### src/rtl/data_mover_bram.sv
// data_mover_bram: streams N words out of BRAM0, splits each word into two
// byte-pair operands, multiplies each pair and writes both 16-bit products
// to BRAM1 at the same index. The datapath accepts one entry per cycle:
// read -> BRAM latency -> product register -> write.
module data_mover_bram #(
    parameter int CNT_BIT       = 31,
    parameter int DWIDTH        = 32,
    parameter int AWIDTH        = 12,
    parameter int MEM_SIZE      = 4096,
    parameter int IN_DATA_WITDH = 8
) (
    input  logic               clk,
    input  logic               reset_n,
    input  logic               i_run,
    input  logic [CNT_BIT-1:0] i_num_cnt,
    output logic               o_idle,
    output logic               o_read,
    output logic               o_write,
    output logic               o_done,
    output logic [AWIDTH-1:0]  addr_b0,
    output logic               ce_b0,
    output logic               we_b0,
    input  logic [DWIDTH-1:0]  q_b0,
    output logic [DWIDTH-1:0]  d_b0,
    output logic [AWIDTH-1:0]  addr_b1,
    output logic               ce_b1,
    output logic               we_b1,
    input  logic [DWIDTH-1:0]  q_b1,
    output logic [DWIDTH-1:0]  d_b1
);

    localparam int W      = IN_DATA_WITDH;
    localparam int PW     = 2 * W;
    // stage 0: BRAM0 data valid, stage 1: products valid (write cycle)
    localparam int STAGES = 2;

    typedef enum logic [1:0] {S_IDLE, S_RUN, S_DONE} state_t;

    state_t                          state_q;
    logic [CNT_BIT-1:0]              num_q;
    logic [CNT_BIT-1:0]              rd_cnt_q;
    logic [STAGES-1:0]               vld_pipe_q;
    logic [STAGES-1:0][AWIDTH-1:0]   idx_pipe_q;
    logic [PW-1:0]                   r0_q, r1_q;
    logic                            rd_fire;
    logic [W-1:0]                    a0, b0, a1, b1;

    // a read is issued every RUN cycle until all N indices have been requested
    assign rd_fire = (state_q == S_RUN) && (rd_cnt_q != num_q);

    assign a0 = q_b0[4*W-1:3*W];
    assign b0 = q_b0[3*W-1:2*W];
    assign a1 = q_b0[2*W-1:W];
    assign b1 = q_b0[W-1:0];

    // control FSM: captures N on start, counts issued reads, and leaves RUN
    // once every read is issued and the last one has left the BRAM stage
    always_ff @(posedge clk) begin
        if (reset_n) begin
            state_q  <= S_IDLE;
            num_q    <= '0;
            rd_cnt_q <= '0;
        end else begin
            case (state_q)
                S_IDLE: begin
                    if (i_run) begin
                        num_q    <= i_num_cnt;
                        rd_cnt_q <= '0;
                        state_q  <= S_RUN;
                    end
                end
                S_RUN: begin
                    if (rd_fire)
                        rd_cnt_q <= rd_cnt_q + CNT_BIT'(1);
                    // last write is on the wire this cycle; DONE follows it
                    if ((rd_cnt_q == num_q) && !vld_pipe_q[0])
                        state_q <= S_DONE;
                end
                S_DONE:  state_q <= S_IDLE;
                default: state_q <= S_IDLE;
            endcase
        end
    end

    // datapath pipeline: valid/index shift registers and registered products
    always_ff @(posedge clk) begin
        if (reset_n) begin
            vld_pipe_q <= '0;
            idx_pipe_q <= '0;
            r0_q       <= '0;
            r1_q       <= '0;
        end else begin
            vld_pipe_q    <= {vld_pipe_q[0], rd_fire};
            idx_pipe_q[0] <= rd_cnt_q[AWIDTH-1:0];
            idx_pipe_q[1] <= idx_pipe_q[0];
            if (vld_pipe_q[0]) begin
                r0_q <= {{W{1'b0}}, a0} * {{W{1'b0}}, b0};
                r1_q <= {{W{1'b0}}, a1} * {{W{1'b0}}, b1};
            end
        end
    end

    assign o_idle  = (state_q == S_IDLE);
    assign o_done  = (state_q == S_DONE);
    assign o_read  = rd_fire;
    assign o_write = vld_pipe_q[1];

    // BRAM0 is read-only from this block
    assign addr_b0 = rd_cnt_q[AWIDTH-1:0];
    assign ce_b0   = rd_fire;
    assign we_b0   = 1'b0;
    assign d_b0    = '0;

    // BRAM1 is write-only from this block
    assign addr_b1 = idx_pipe_q[1];
    assign ce_b1   = vld_pipe_q[1];
    assign we_b1   = vld_pipe_q[1];
    assign d_b1    = DWIDTH'({r0_q, r1_q});

    // BRAM1 read data and the depth parameter have no role in this block
    logic unused_ok;
    assign unused_ok = (^q_b1) | (MEM_SIZE == 0);

endmodule

### config.mk
export PLATFORM = asap7
export DESIGN_NAME = data_mover_bram
export DESIGN_NICKNAME = d
export VERILOG_FILES = /design/src/rtl/data_mover_bram.sv
export SDC_FILE = /design/constraint.sdc
export NUM_CORES = 1
export LEC_CHECK = 0
export BUFFER_PORTS_ARGS = -buffer_cell BUFx4_ASAP7_75t_R
export CORE_UTILIZATION = 52
export CORNER = BC
export DETAILED_ROUTE_END_ITERATION = 7
export GPL_TIMING_DRIVEN = 0
export PLACE_DENSITY_LB_ADDON = 0.2
export RECOVER_POWER = 50
export SYNTH_ARGS = -nofsm -noshare
export SYNTH_HDL_FRONTEND = slang
export SYNTH_SLANG_ARGS = --single-unit
### constraint.sdc
# times in ps, capacitances in fF
create_clock -name clk -period 540 [get_ports clk]
set_clock_uncertainty 20 [all_clocks]
set_input_delay 81 -clock clk [delete_from_list [all_inputs] [get_ports clk]]
set_output_delay 81 -clock clk [all_outputs]
set_load 10 [all_outputs]
==> results.tsv, run 1 <==
stage	metric	value	unit
clocking	cts.sinks	122	
clocking	cts_hold_buffers	0	
timing	tightest_slew	135	ps
power	p_switching	622	uW
clocking	cts.path.max_buffers	2	
clocking	insertion_delay	63	ps
power	switching_share	0.368	
clocking	postCtsResizedCells	0	
logic_synthesis	ys_ff_latch	122	
global_route	grt_pass1_vias	9296	
critical_path	crit_path_end_kind	flop	
logic_synthesis	postSynth.asyncResetShare	0	
place	globalplace.congestion	0.558	
detailed_routing	drtAntennaViolNets	0	
global_route	grt-ovfl-total	0	
finish	fin_nets	1515	
detailed_routing	drcViolationCount	0	
critical_path	criticalPathCategory	input port to flop	
critical_path	crit_fanout	10	
die	initial_utilization	0.528	
power	combPwrFrac	0.503	
detailed_routing	m2_length	1050	microns
timing	fin_setup_tns	0	ps
finish	postLayoutCellArea	168	sq um
die	core_area	274	sq um
timing	period_share	0.942	
timing	hold_viol	0	
finish	layout-drive-gt1-share	0.499	
clocking	cts_setup_buffers	0	
finish	multi_input_area	91.9	sq um
critical_path	start_kind	input port	
global_route	m4_usage	0.0254	
power	p_per_area	10100	nW/um^2
logic_synthesis	yosysUniqueCellTypes	42	
finish	layout_common_cells	181 x INVx1, 143 x AND2x2, 138 x BUFx2	
logic_synthesis	ys_seq_area_frac	0.246	
place	dpl_cell_area	161	sq um
clocking	clkSlewWorstSetupHoldPaths	15	ps
clocking	cts_tree	built	
finish	diodes	0	
logic_synthesis	synth_warnings	1	
logic_synthesis	syn_inst	1187	
global_route	top_usage_layer	M2	
power	leakagePower	0.120	uW
run_status	status	complete, no violations	
logic_synthesis	postSynthAreaPerCell	0.122	sq um
finish	final_common_cell	INVx1	
critical_path	arrival	539	ps
place	portBuffers	111	
detailed_routing	finalWirelength	2750	microns
clocking	h-tree-depth	4	
timing	rsz0062_at_grt	false	
detailed_routing	wl_m4	224	microns
power	pwr-share-clk	0.273	
detailed_routing	wl_per_cell	1.85	microns
logic_synthesis	synth_area	145	sq um
global_route	grt_pass1_wl	4460	microns
detailed_routing	dr.pass1.iters	4	
detailed_routing	drt_iter0_markers	228	
logic_synthesis	yosys_most_used_dff	DFFHQNx1	
power	peakVddDrop	6.31	mV
finish	final_cells	1484	
die	io_pins	194	
detailed_routing	m3_length	1390	microns
timing	slew-limit-headroom	0.578	
timing	whs	9.37	ps
place	hpwl	2230	microns
finish	fillers	1531	
timing	min_period	509	ps
global_route	grtUsagem2	0.225	
finish	areaGrowthSynthToFinish	16.1	%
power	seq_power_share	0.224	
timing	slew_viol_final	0	
die	chipWidth	18.7	microns
critical_path	required	570	ps
timing	finalSetupViolCount	0	
clocking	cts_buffers	17	
run	cap_violations	0	
min_path	min_path_type	flop to flop	
power	p_int	1070	uW
global_route	gr-usage-all-layers	0.0979	
global_route	grt_max_degree	17	
detailed_routing	viasPerCell	6.55	
die	die_height	18.7	microns
timing	fmax	1960	MHz
die	dieArea	349	sq um
die	rows	61	
clocking	clockRootBuffer	BUFx4	
detailed_routing	dr_total_vias	9722	
global_route	grtUsagem3	0.205	
place	dp_cells	1452	
finish	seqCellArea	35.6	sq um
## Yosys cell counts, drive strengths merged, types with 2 or more instances
| master | n | area, sq um |
|---|---|---|
| OR5 | 2 | 0.233 |
| OA211 | 61 | 7.12 |
| OA221 | 3 | 0.700 |
| FA | 68 | 13.9 |
| OA21 | 17 | 1.74 |
| MAJ | 20 | 2.62 |
| OA31 | 2 | 0.437 |
| OA22 | 3 | 0.437 |
| NOR2 | 51 | 4.46 |
| BUF | 121 | 9.26 |
| AOI21 | 8 | 0.933 |
| AO211 | 6 | 1.40 |
| AO31 | 10 | 2.33 |
| AO22 | 2 | 0.262 |
| OR3 | 28 | 2.49 |
| AND5 | 4 | 0.467 |
| NAND2 | 73 | 6.39 |
| XNOR2 | 100 | 16.1 |
| NOR3 | 3 | 0.481 |
| OR2 | 26 | 2.30 |
| OR4 | 9 | 0.919 |
| AO21 | 30 | 2.64 |
| AND2 | 143 | 12.5 |
| AOI211 | 4 | 0.700 |
| AND4 | 14 | 1.43 |
| DFFHQN | 122 | 35.6 |
| INV | 181 | 7.92 |
| OAI21 | 14 | 1.63 |
| XOR2 | 22 | 3.53 |
| AND3 | 35 | 3.08 |
## routing by layer
layer / vias to the layer above / part of all wire
M1: 3832 / -
M2: 5299 / 0.38
M3: 489 / 0.51
M4: 102 / 0.082
M5: 0 / 0.028
M6: 0 / 0
M7: - / 0
## sequential cells by signal, summed over array words and instances, names as in the netlist
register    count
vld_pipe_q      2
state_q         2
r1_q           16
r0_q           16
idx_pipe_q     12
addr_b1        12
rd_cnt_q       31
num_q          31
## metrics by stage
stage | worst slack, ps | util | total power (uW)
6_report | 31.1 | 0.613 | 1690
5_1_grt | 13.1 | 0.613 | 1740
4_1_cts | 31.6 | 0.616 | 1700
3_5_place_dp | -32.7 | 0.588 | 1240
3_3_place_gp | -31.1 | 0.588 | 1240
2_1_floorplan | 11.4 | - | 1160
## final cells by class
| type | instances | area share |
|---|---|---|
| multi-input combinational | 762 | 0.547 |
| inverter | 181 | 0.0471 |
| sequential | 122 | 0.212 |
| timing repair buffer | 111 | 0.0630 |
| clock buffer | 20 | 0.0279 |
| tap | 122 | 0.0212 |
| buffer | 121 | 0.0547 |
| clock inverter | 12 | 0.0187 |
| tie | 33 | 0.00860 |
## path summary, 6_finish.rpt
| check | cells after the start | slack [ps] | from | endpoint |
|---|---|---|---|---|
| max reg2reg | 9 | 246 | rd_cnt_q[7] | rd_cnt_q[21] |
| min reg2reg | 1 | 9 | idx_pipe_q[9] | addr_b1[9] |
| min | 1 | 9 | idx_pipe_q[9] | addr_b1[9] |
| max | 17 | 31 | q_b0[2] | r1_q[13] |
## power groups by stage
stage	Clock, uW	Combinational (uW)	Sequential, uW
after floorplan	0	768	387
after global placement	0	850	389
after detailed placement	0	855	389
after CTS	464	857	379
after global routing	476	883	379
final	462	850	378
## critical path: stages
cell and delay (ps):
BUFx4 17, BUFx2 23, AND2x2 22, FAx1 29
INVx1 13, FAx1 32, INVx1 15, FAx1 32
INVx1 15, FAx1 80, OA22x2 35, OA221x2 21
OR5x1 37, AND3x1 18, AO22x1 24, XNOR2x2 23
OA211x2 18
## cells by family after synthesis
| family | share of synthesized area |
|---|---|
| fa+ha+maj | 0.114 |
| other cells | 0.000302 |
| buf+inv | 0.119 |
| compound gates | 0.144 |
| simple gates | 0.241 |
| xor+xnor | 0.136 |
| flops | 0.246 |
Note: power is estimated with default switching activity, not from simulation.
==> run 2, diff against run 1 <==
- CORE_UTILIZATION: 52 -> 58
- MAX_ROUTING_LAYER: default -> M5
- clock period: 540 -> 470 ps (I/O delays scaled with it)
==> results.tsv, run 2 (same netlist as run 1, synthesis figures left out) <==
stage	metric	value	unit	change
run_status	status	complete, no violations		unchanged
clocking	cts_tree	built		unchanged
clocking	h-tree-depth	4		unchanged
die	io_pins	194		unchanged
timing	finalSetupViolCount	0		unchanged
finish	fin_nets	1530		was 1515
finish	layout-drive-gt1-share	0.505		was 0.499
clocking	cts_hold_buffers	0		unchanged
finish	fillers	1274		was 1531
detailed_routing	viasPerCell	6.57		was 6.55
finish	layout_common_cells	181 x INVx1, 127 x BUFx2, 126 x AND2x2		was 181 x INVx1, 143 x AND2x2, 138 x BUFx2
clocking	cts_buffers	17		unchanged
critical_path	start_kind	input port		unchanged
clocking	postCtsResizedCells	0		unchanged
power	leakagePower	0.126	uW	was 0.120 uW
die	core_area	246	sq um	was 274 sq um
critical_path	crit_fanout	10		unchanged
clocking	cts.path.max_buffers	2		unchanged
critical_path	max_stage_delay	46	ps	was 80 ps
detailed_routing	drcViolationCount	0		unchanged
finish	multi_input_area	93.0	sq um	was 91.9 sq um
timing	tightest_slew	136	ps	was 135 ps
die	dieArea	317	sq um	was 349 sq um
power	finalPower	2010	uW	was 1690 uW
global_route	grt_pass1_vias	9469		was 9296
finish	top_regs	num_q: 31 flops, rd_cnt_q: 31 flops		unchanged
timing	slew_viol_final	0		unchanged
critical_path	cp_common_cell	FAx1		unchanged
global_route	grt-ovfl-total	0		unchanged
run	cap_violations	0		unchanged
die	die_height	17.8	microns	was 18.7 microns
global_route	grt_max_degree	17		unchanged
finish	areaGrowthSynthToFinish	19.1	%	was 16.1%
critical_path	required	499	ps	was 570 ps
finish	seqCellArea	35.6	sq um	unchanged
timing	min_period	459	ps	
finish	postLayoutCellArea	172	sq um	was 168 sq um
place	hpwl	2180	microns	was 2230 microns
detailed_routing	wl_per_cell	1.81	microns	was 1.85 microns
timing	slew-limit-headroom	0.574		was 0.578
global_route	grt_pass1_wl	4430	microns	was 4460 microns
critical_path	criticalPathCategory	input port to flop		unchanged
die	rows	58		was 61
global_route	gr-usage-all-layers	0.137		was 0.0979
detailed_routing	drt_iter0_markers	165		was 228
timing	fmax	2180	MHz	
critical_path	crit_path_end_kind	flop		unchanged
finish	diodes	0		unchanged
clocking	clkSlewWorstSetupHoldPaths	14	ps	was 15 ps
place	dpl_cell_area	165	sq um	was 161 sq um
min_path	min_path_type	flop to flop		unchanged
critical_path	arrival	488	ps	was 539 ps
critical_path	crit_slowest_cell	FAx1		unchanged
critical_path	path_cells	BUFx4 > BUFx2 > AND2x2 > FAx1 > INVx1 > FAx1 > INVx1 > FAx1 > INVx1 > FAx1 > BUFx3 > AND2x2 > MAJx2 > OR5x1 > AND3x1 > AO22x2 > XNOR2x2 > OA211x2		was BUFx4 > BUFx2 > AND2x2 > FAx1 > INVx1 > FAx1 > INVx1 > FAx1 > INVx1 > FAx1 > OA22x2 > OA221x2 > OR5x1 > AND3x1 > AO22x1 > XNOR2x2 > OA211x2
clocking	cts.sinks	122		unchanged
place	portBuffers	111		unchanged
finish	final_common_cell	INVx1		unchanged
clocking	insertion_delay	63	ps	about the same
place	globalplace.congestion	0.642		was 0.558
die	chipWidth	17.8	microns	was 18.7 microns
detailed_routing	drtAntennaViolNets	0		unchanged
power	peakVddDrop	4.52	mV	was 6.31 mV
detailed_routing	dr.pass1.iters	4		unchanged
clocking	clockRootBuffer	BUFx4		unchanged
detailed_routing	dr_total_vias	9810		was 9722
timing	period_share	0.977		
power	p_per_area	11700	nW/um^2	was 10100 nW/um^2
timing	hold_viol	0		unchanged
die	initial_utilization	0.588		was 0.528
detailed_routing	finalWirelength	2700	microns	was 2750 microns
run 2: changes by cell type in the layout (fill, tap and decap cells not counted), sizes merged:
cell,delta
BUF,+15
CKINVDC,-3
INV,+3
run 2: report_power, final:
| group | internal [uW] | switching (uW) |
|---|---|---|
| clock network | 312 | 217 |
| registers | 421 | 14.2 |
| logic | 550 | 495 |
run 2: layer usage:
metal  GRT usage  routed length (microns)
M2         0.244                     1040
M3         0.222                     1380
M4        0.0194                      204
M5        0.0250                       77
M6             -                        0
M7             -                        0
run 2: repair_timing:
item / in CTS / in global routing
pin swaps: 2 / 9
setup buffers: 3 / 12
setup endpoints to repair: 5 / 5
run 2: worst max-delay path, delay by kind of cell:
family	cells	cell delay, ps
and+or+nand+nor	4	93
adders and majority gates	5	158
xor gates and xnor gates	1	21
buffers and inverters	6	102
AOI/OAI and AO/OA	2	40
run 2: area by class of cell:
cell class              instances  area share
inverters                     181      0.0460
repair buffers                126      0.0682
tie cells                      33     0.00838
plain buffers                 121      0.0694
clock inverters                12      0.0149
flip-flops and latches        122       0.207
multi-input cells             762       0.540
clock buffers                  20      0.0272
well taps                     116      0.0196
run 2: through the flow:
step | cells | hold WS (ps) | utilization | TNS [ps] | worst slack [ps]
finish | 1493 | 9.22 | 0.700 | 0 | 10.7
global route | 1493 | 9.13 | 0.700 | -2.43 | -2.43
global placement | 1446 | 13.0 | 0.669 | -698 | -78.2
CTS | 1481 | 10.5 | 0.700 | -5.04 | -5.04
floorplan | 1219 | 12.8 | - | -136 | -24.1
detailed placement | 1446 | 13.1 | 0.669 | -753 | -80.5
run 2: final timing paths:
| check | startpoint | endpoint | slack (ps) | depth (start not counted) |
|---|---|---|---|---|
| worst max-delay path | q_b0[8] | r1_q[13] | 11 | 18 |
| worst min register to register | idx_pipe_q[8] | addr_b1[8] | 9 | 1 |
| worst max register to register | rd_cnt_q[20] | rd_cnt_q[25] | 177 | 9 |
| worst min-delay path | idx_pipe_q[8] | addr_b1[8] | 9 | 1 |
==> run 3, diff against run 2 <==
- CAP_MARGIN: default -> 40
- CORE_UTILIZATION: 58 -> 63
- clock period: 470 -> 570 ps (I/O delays scaled with it)
==> results.tsv, run 3 (same netlist as run 1, synthesis figures left out) <==
stage	metric	value	unit	change
timing	period_share	0.914		
clocking	cts_buffers	17		unchanged
timing	hold_viol	0		unchanged
critical_path	rr_startpoint	rd_cnt_q[18]		was rd_cnt_q[20]
detailed_routing	viasPerCell	6.64		was 6.57
min_path	hp-start	idx_pipe_q[3]		was idx_pipe_q[8]
die	io_pins	194		unchanged
power	p_per_area	9540	nW/um^2	was 11700 nW/um^2
timing	slew-limit-headroom	0.596		was 0.574
die	initial_utilization	0.644		was 0.588
power	leakagePower	0.120	uW	was 0.126 uW
critical_path	arrival	551	ps	was 488 ps
power	peakVddDrop	3.59	mV	was 4.52 mV
detailed_routing	dr.pass1.iters	4		unchanged
critical_path	required	600	ps	was 499 ps
finish	areaGrowthSynthToFinish	15.2	%	was 19.1%
clocking	cts_hold_buffers	0		unchanged
run	cap_violations	0		unchanged
finish	final_cells	1472		was 1493
finish	layout_common_cells	181 x INVx1, 143 x AND2x2, 138 x BUFx2		was 181 x INVx1, 127 x BUFx2, 126 x AND2x2
die	dieArea	294	sq um	was 317 sq um
detailed_routing	dr_total_vias	9774		was 9810
run_status	status	complete, no violations		unchanged
global_route	gr-usage-all-layers	0.147		was 0.137
global_route	m4_usage	0.0239		was 0.0194
global_route	grt_pass1_wl	4440	microns	was 4430 microns
detailed_routing	drcViolationCount	0		unchanged
place	dp_cells	1440		was 1446
min_path	min_path_type	flop to flop		unchanged
die	chipWidth	17.2	microns	was 17.8 microns
global_route	grt_pass1_vias	9386		was 9469
timing	tightest_slew	129	ps	was 136 ps
global_route	grtUsagem2	0.248		was 0.244
finish	top_regs	num_q: 31 flops, rd_cnt_q: 31 flops		unchanged
die	core_area	225	sq um	was 246 sq um
timing	slew_viol_final	0		unchanged
critical_path	crit_path_end_kind	flop		unchanged
global_route	grtUsagem3	0.249		was 0.222
die	rows	55		was 58
detailed_routing	wl_per_cell	1.83	microns	was 1.81 microns
global_route	grt_max_degree	17		unchanged
place	globalplace.congestion	0.663		was 0.642
die	die_height	17.2	microns	was 17.8 microns
timing	fin_ws	49.0	ps	was 10.7 ps
clocking	cts_setup_buffers	0		was 3
timing	fin_setup_tns	0	ps	unchanged
clocking	insertion_delay	63	ps	about the same
clocking	h-tree-depth	4		unchanged
finish	diodes	0		unchanged
global_route	top_usage_layer	M3		was M2
critical_path	crit_fanout	10		unchanged
place	portBuffers	111		unchanged
finish	fin_util	0.742		was 0.700
finish	layout-drive-gt1-share	0.499		was 0.505
timing	whs	11.5	ps	was 9.22 ps
place	preCtsSetupSlack	-10.2	ps	was -80.5 ps
critical_path	criticalPathCategory	input port to flop		unchanged
critical_path	worstSetupStartpoint	q_b0[2]		was q_b0[8]
place	hpwl	2200	microns	was 2180 microns
timing	min_period	521	ps	
finish	fin_nets	1515		was 1530
timing	finalSetupViolCount	0		unchanged
clocking	clkSlewWorstSetupHoldPaths	13	ps	was 14 ps
finish	final_common_cell	INVx1		unchanged
critical_path	start_kind	input port		unchanged
timing	rsz0062_at_grt	false		
global_route	grt-ovfl-total	0		unchanged
detailed_routing	finalWirelength	2700	microns	about the same
detailed_routing	drt_iter0_markers	161		was 165
clocking	cts.sinks	122		unchanged
clocking	postCtsResizedCells	0		unchanged
detailed_routing	drtAntennaViolNets	0		unchanged
clocking	cts_tree	built		unchanged
clocking	clockRootBuffer	BUFx4		unchanged
timing	fmax	1920	MHz	
clocking	cts.path.max_buffers	2		unchanged
==> run 3: per-stage QoR <==
step / cell area [sq um] / total power, uW
after floorplan: 146 / 1090
after global placement: 161 / 1170
after detailed placement: 161 / 1180
after CTS: 168 / 1600
after global routing: 167 / 1630
final: 167 / 1590
==> run 3: where the power goes <==
part	switching [uW]	leakage, uW	internal [uW]
Clock	172	0.00574	255
Sequential	11.8	0.0199	347
Combinational	398	0.0944	407
==> run 3: final timing paths <==
kind                  endpoint  slack, ps  cells after the start
setup / recovery      r1_q[13]         49                     17
setup reg to reg  rd_cnt_q[21]        274                      9
hold reg to reg     addr_b1[3]         12                      1
hold / removal      addr_b1[3]         12                      1
==> run 3: worst max-delay path, stage by stage <==
cell     delay, ps
BUFx4           17
BUFx2           23
AND2x2          22
FAx1            31
INVx1           13
FAx1            28
INVx1           14
FAx1            53
INVx1           13
FAx1            95
OR2x2           32
AO21x1          17
AO21x1          19
AND3x1          17
AO22x1          24
XNOR2x2         22
OA211x2         18
==> run 3: per-layer routing <==
layer / share of wire / routed length (microns) / up-vias
M7: 0 / 0 / -
M6: 0 / 0 / 0
M5: 0.029 / 78 / 0
M4: 0.070 / 188 / 106
M3: 0.53 / 1440 / 499
M2: 0.37 / 997 / 5338
M1: - / - / 3831
==> run 3: area by class of cell <==
type / instances / area [sq um]
fillers: 1215 / 57.9
well taps: 110 / 3.21
clock buffers: 20 / 4.68
repair buffers: 111 / 10.6
clock inverters: 12 / 2.25
flip-flops and latches: 122 / 35.6
inverters: 181 / 7.92
tie cells: 33 / 1.44
plain buffers: 121 / 9.19
multi-input cells: 762 / 91.9
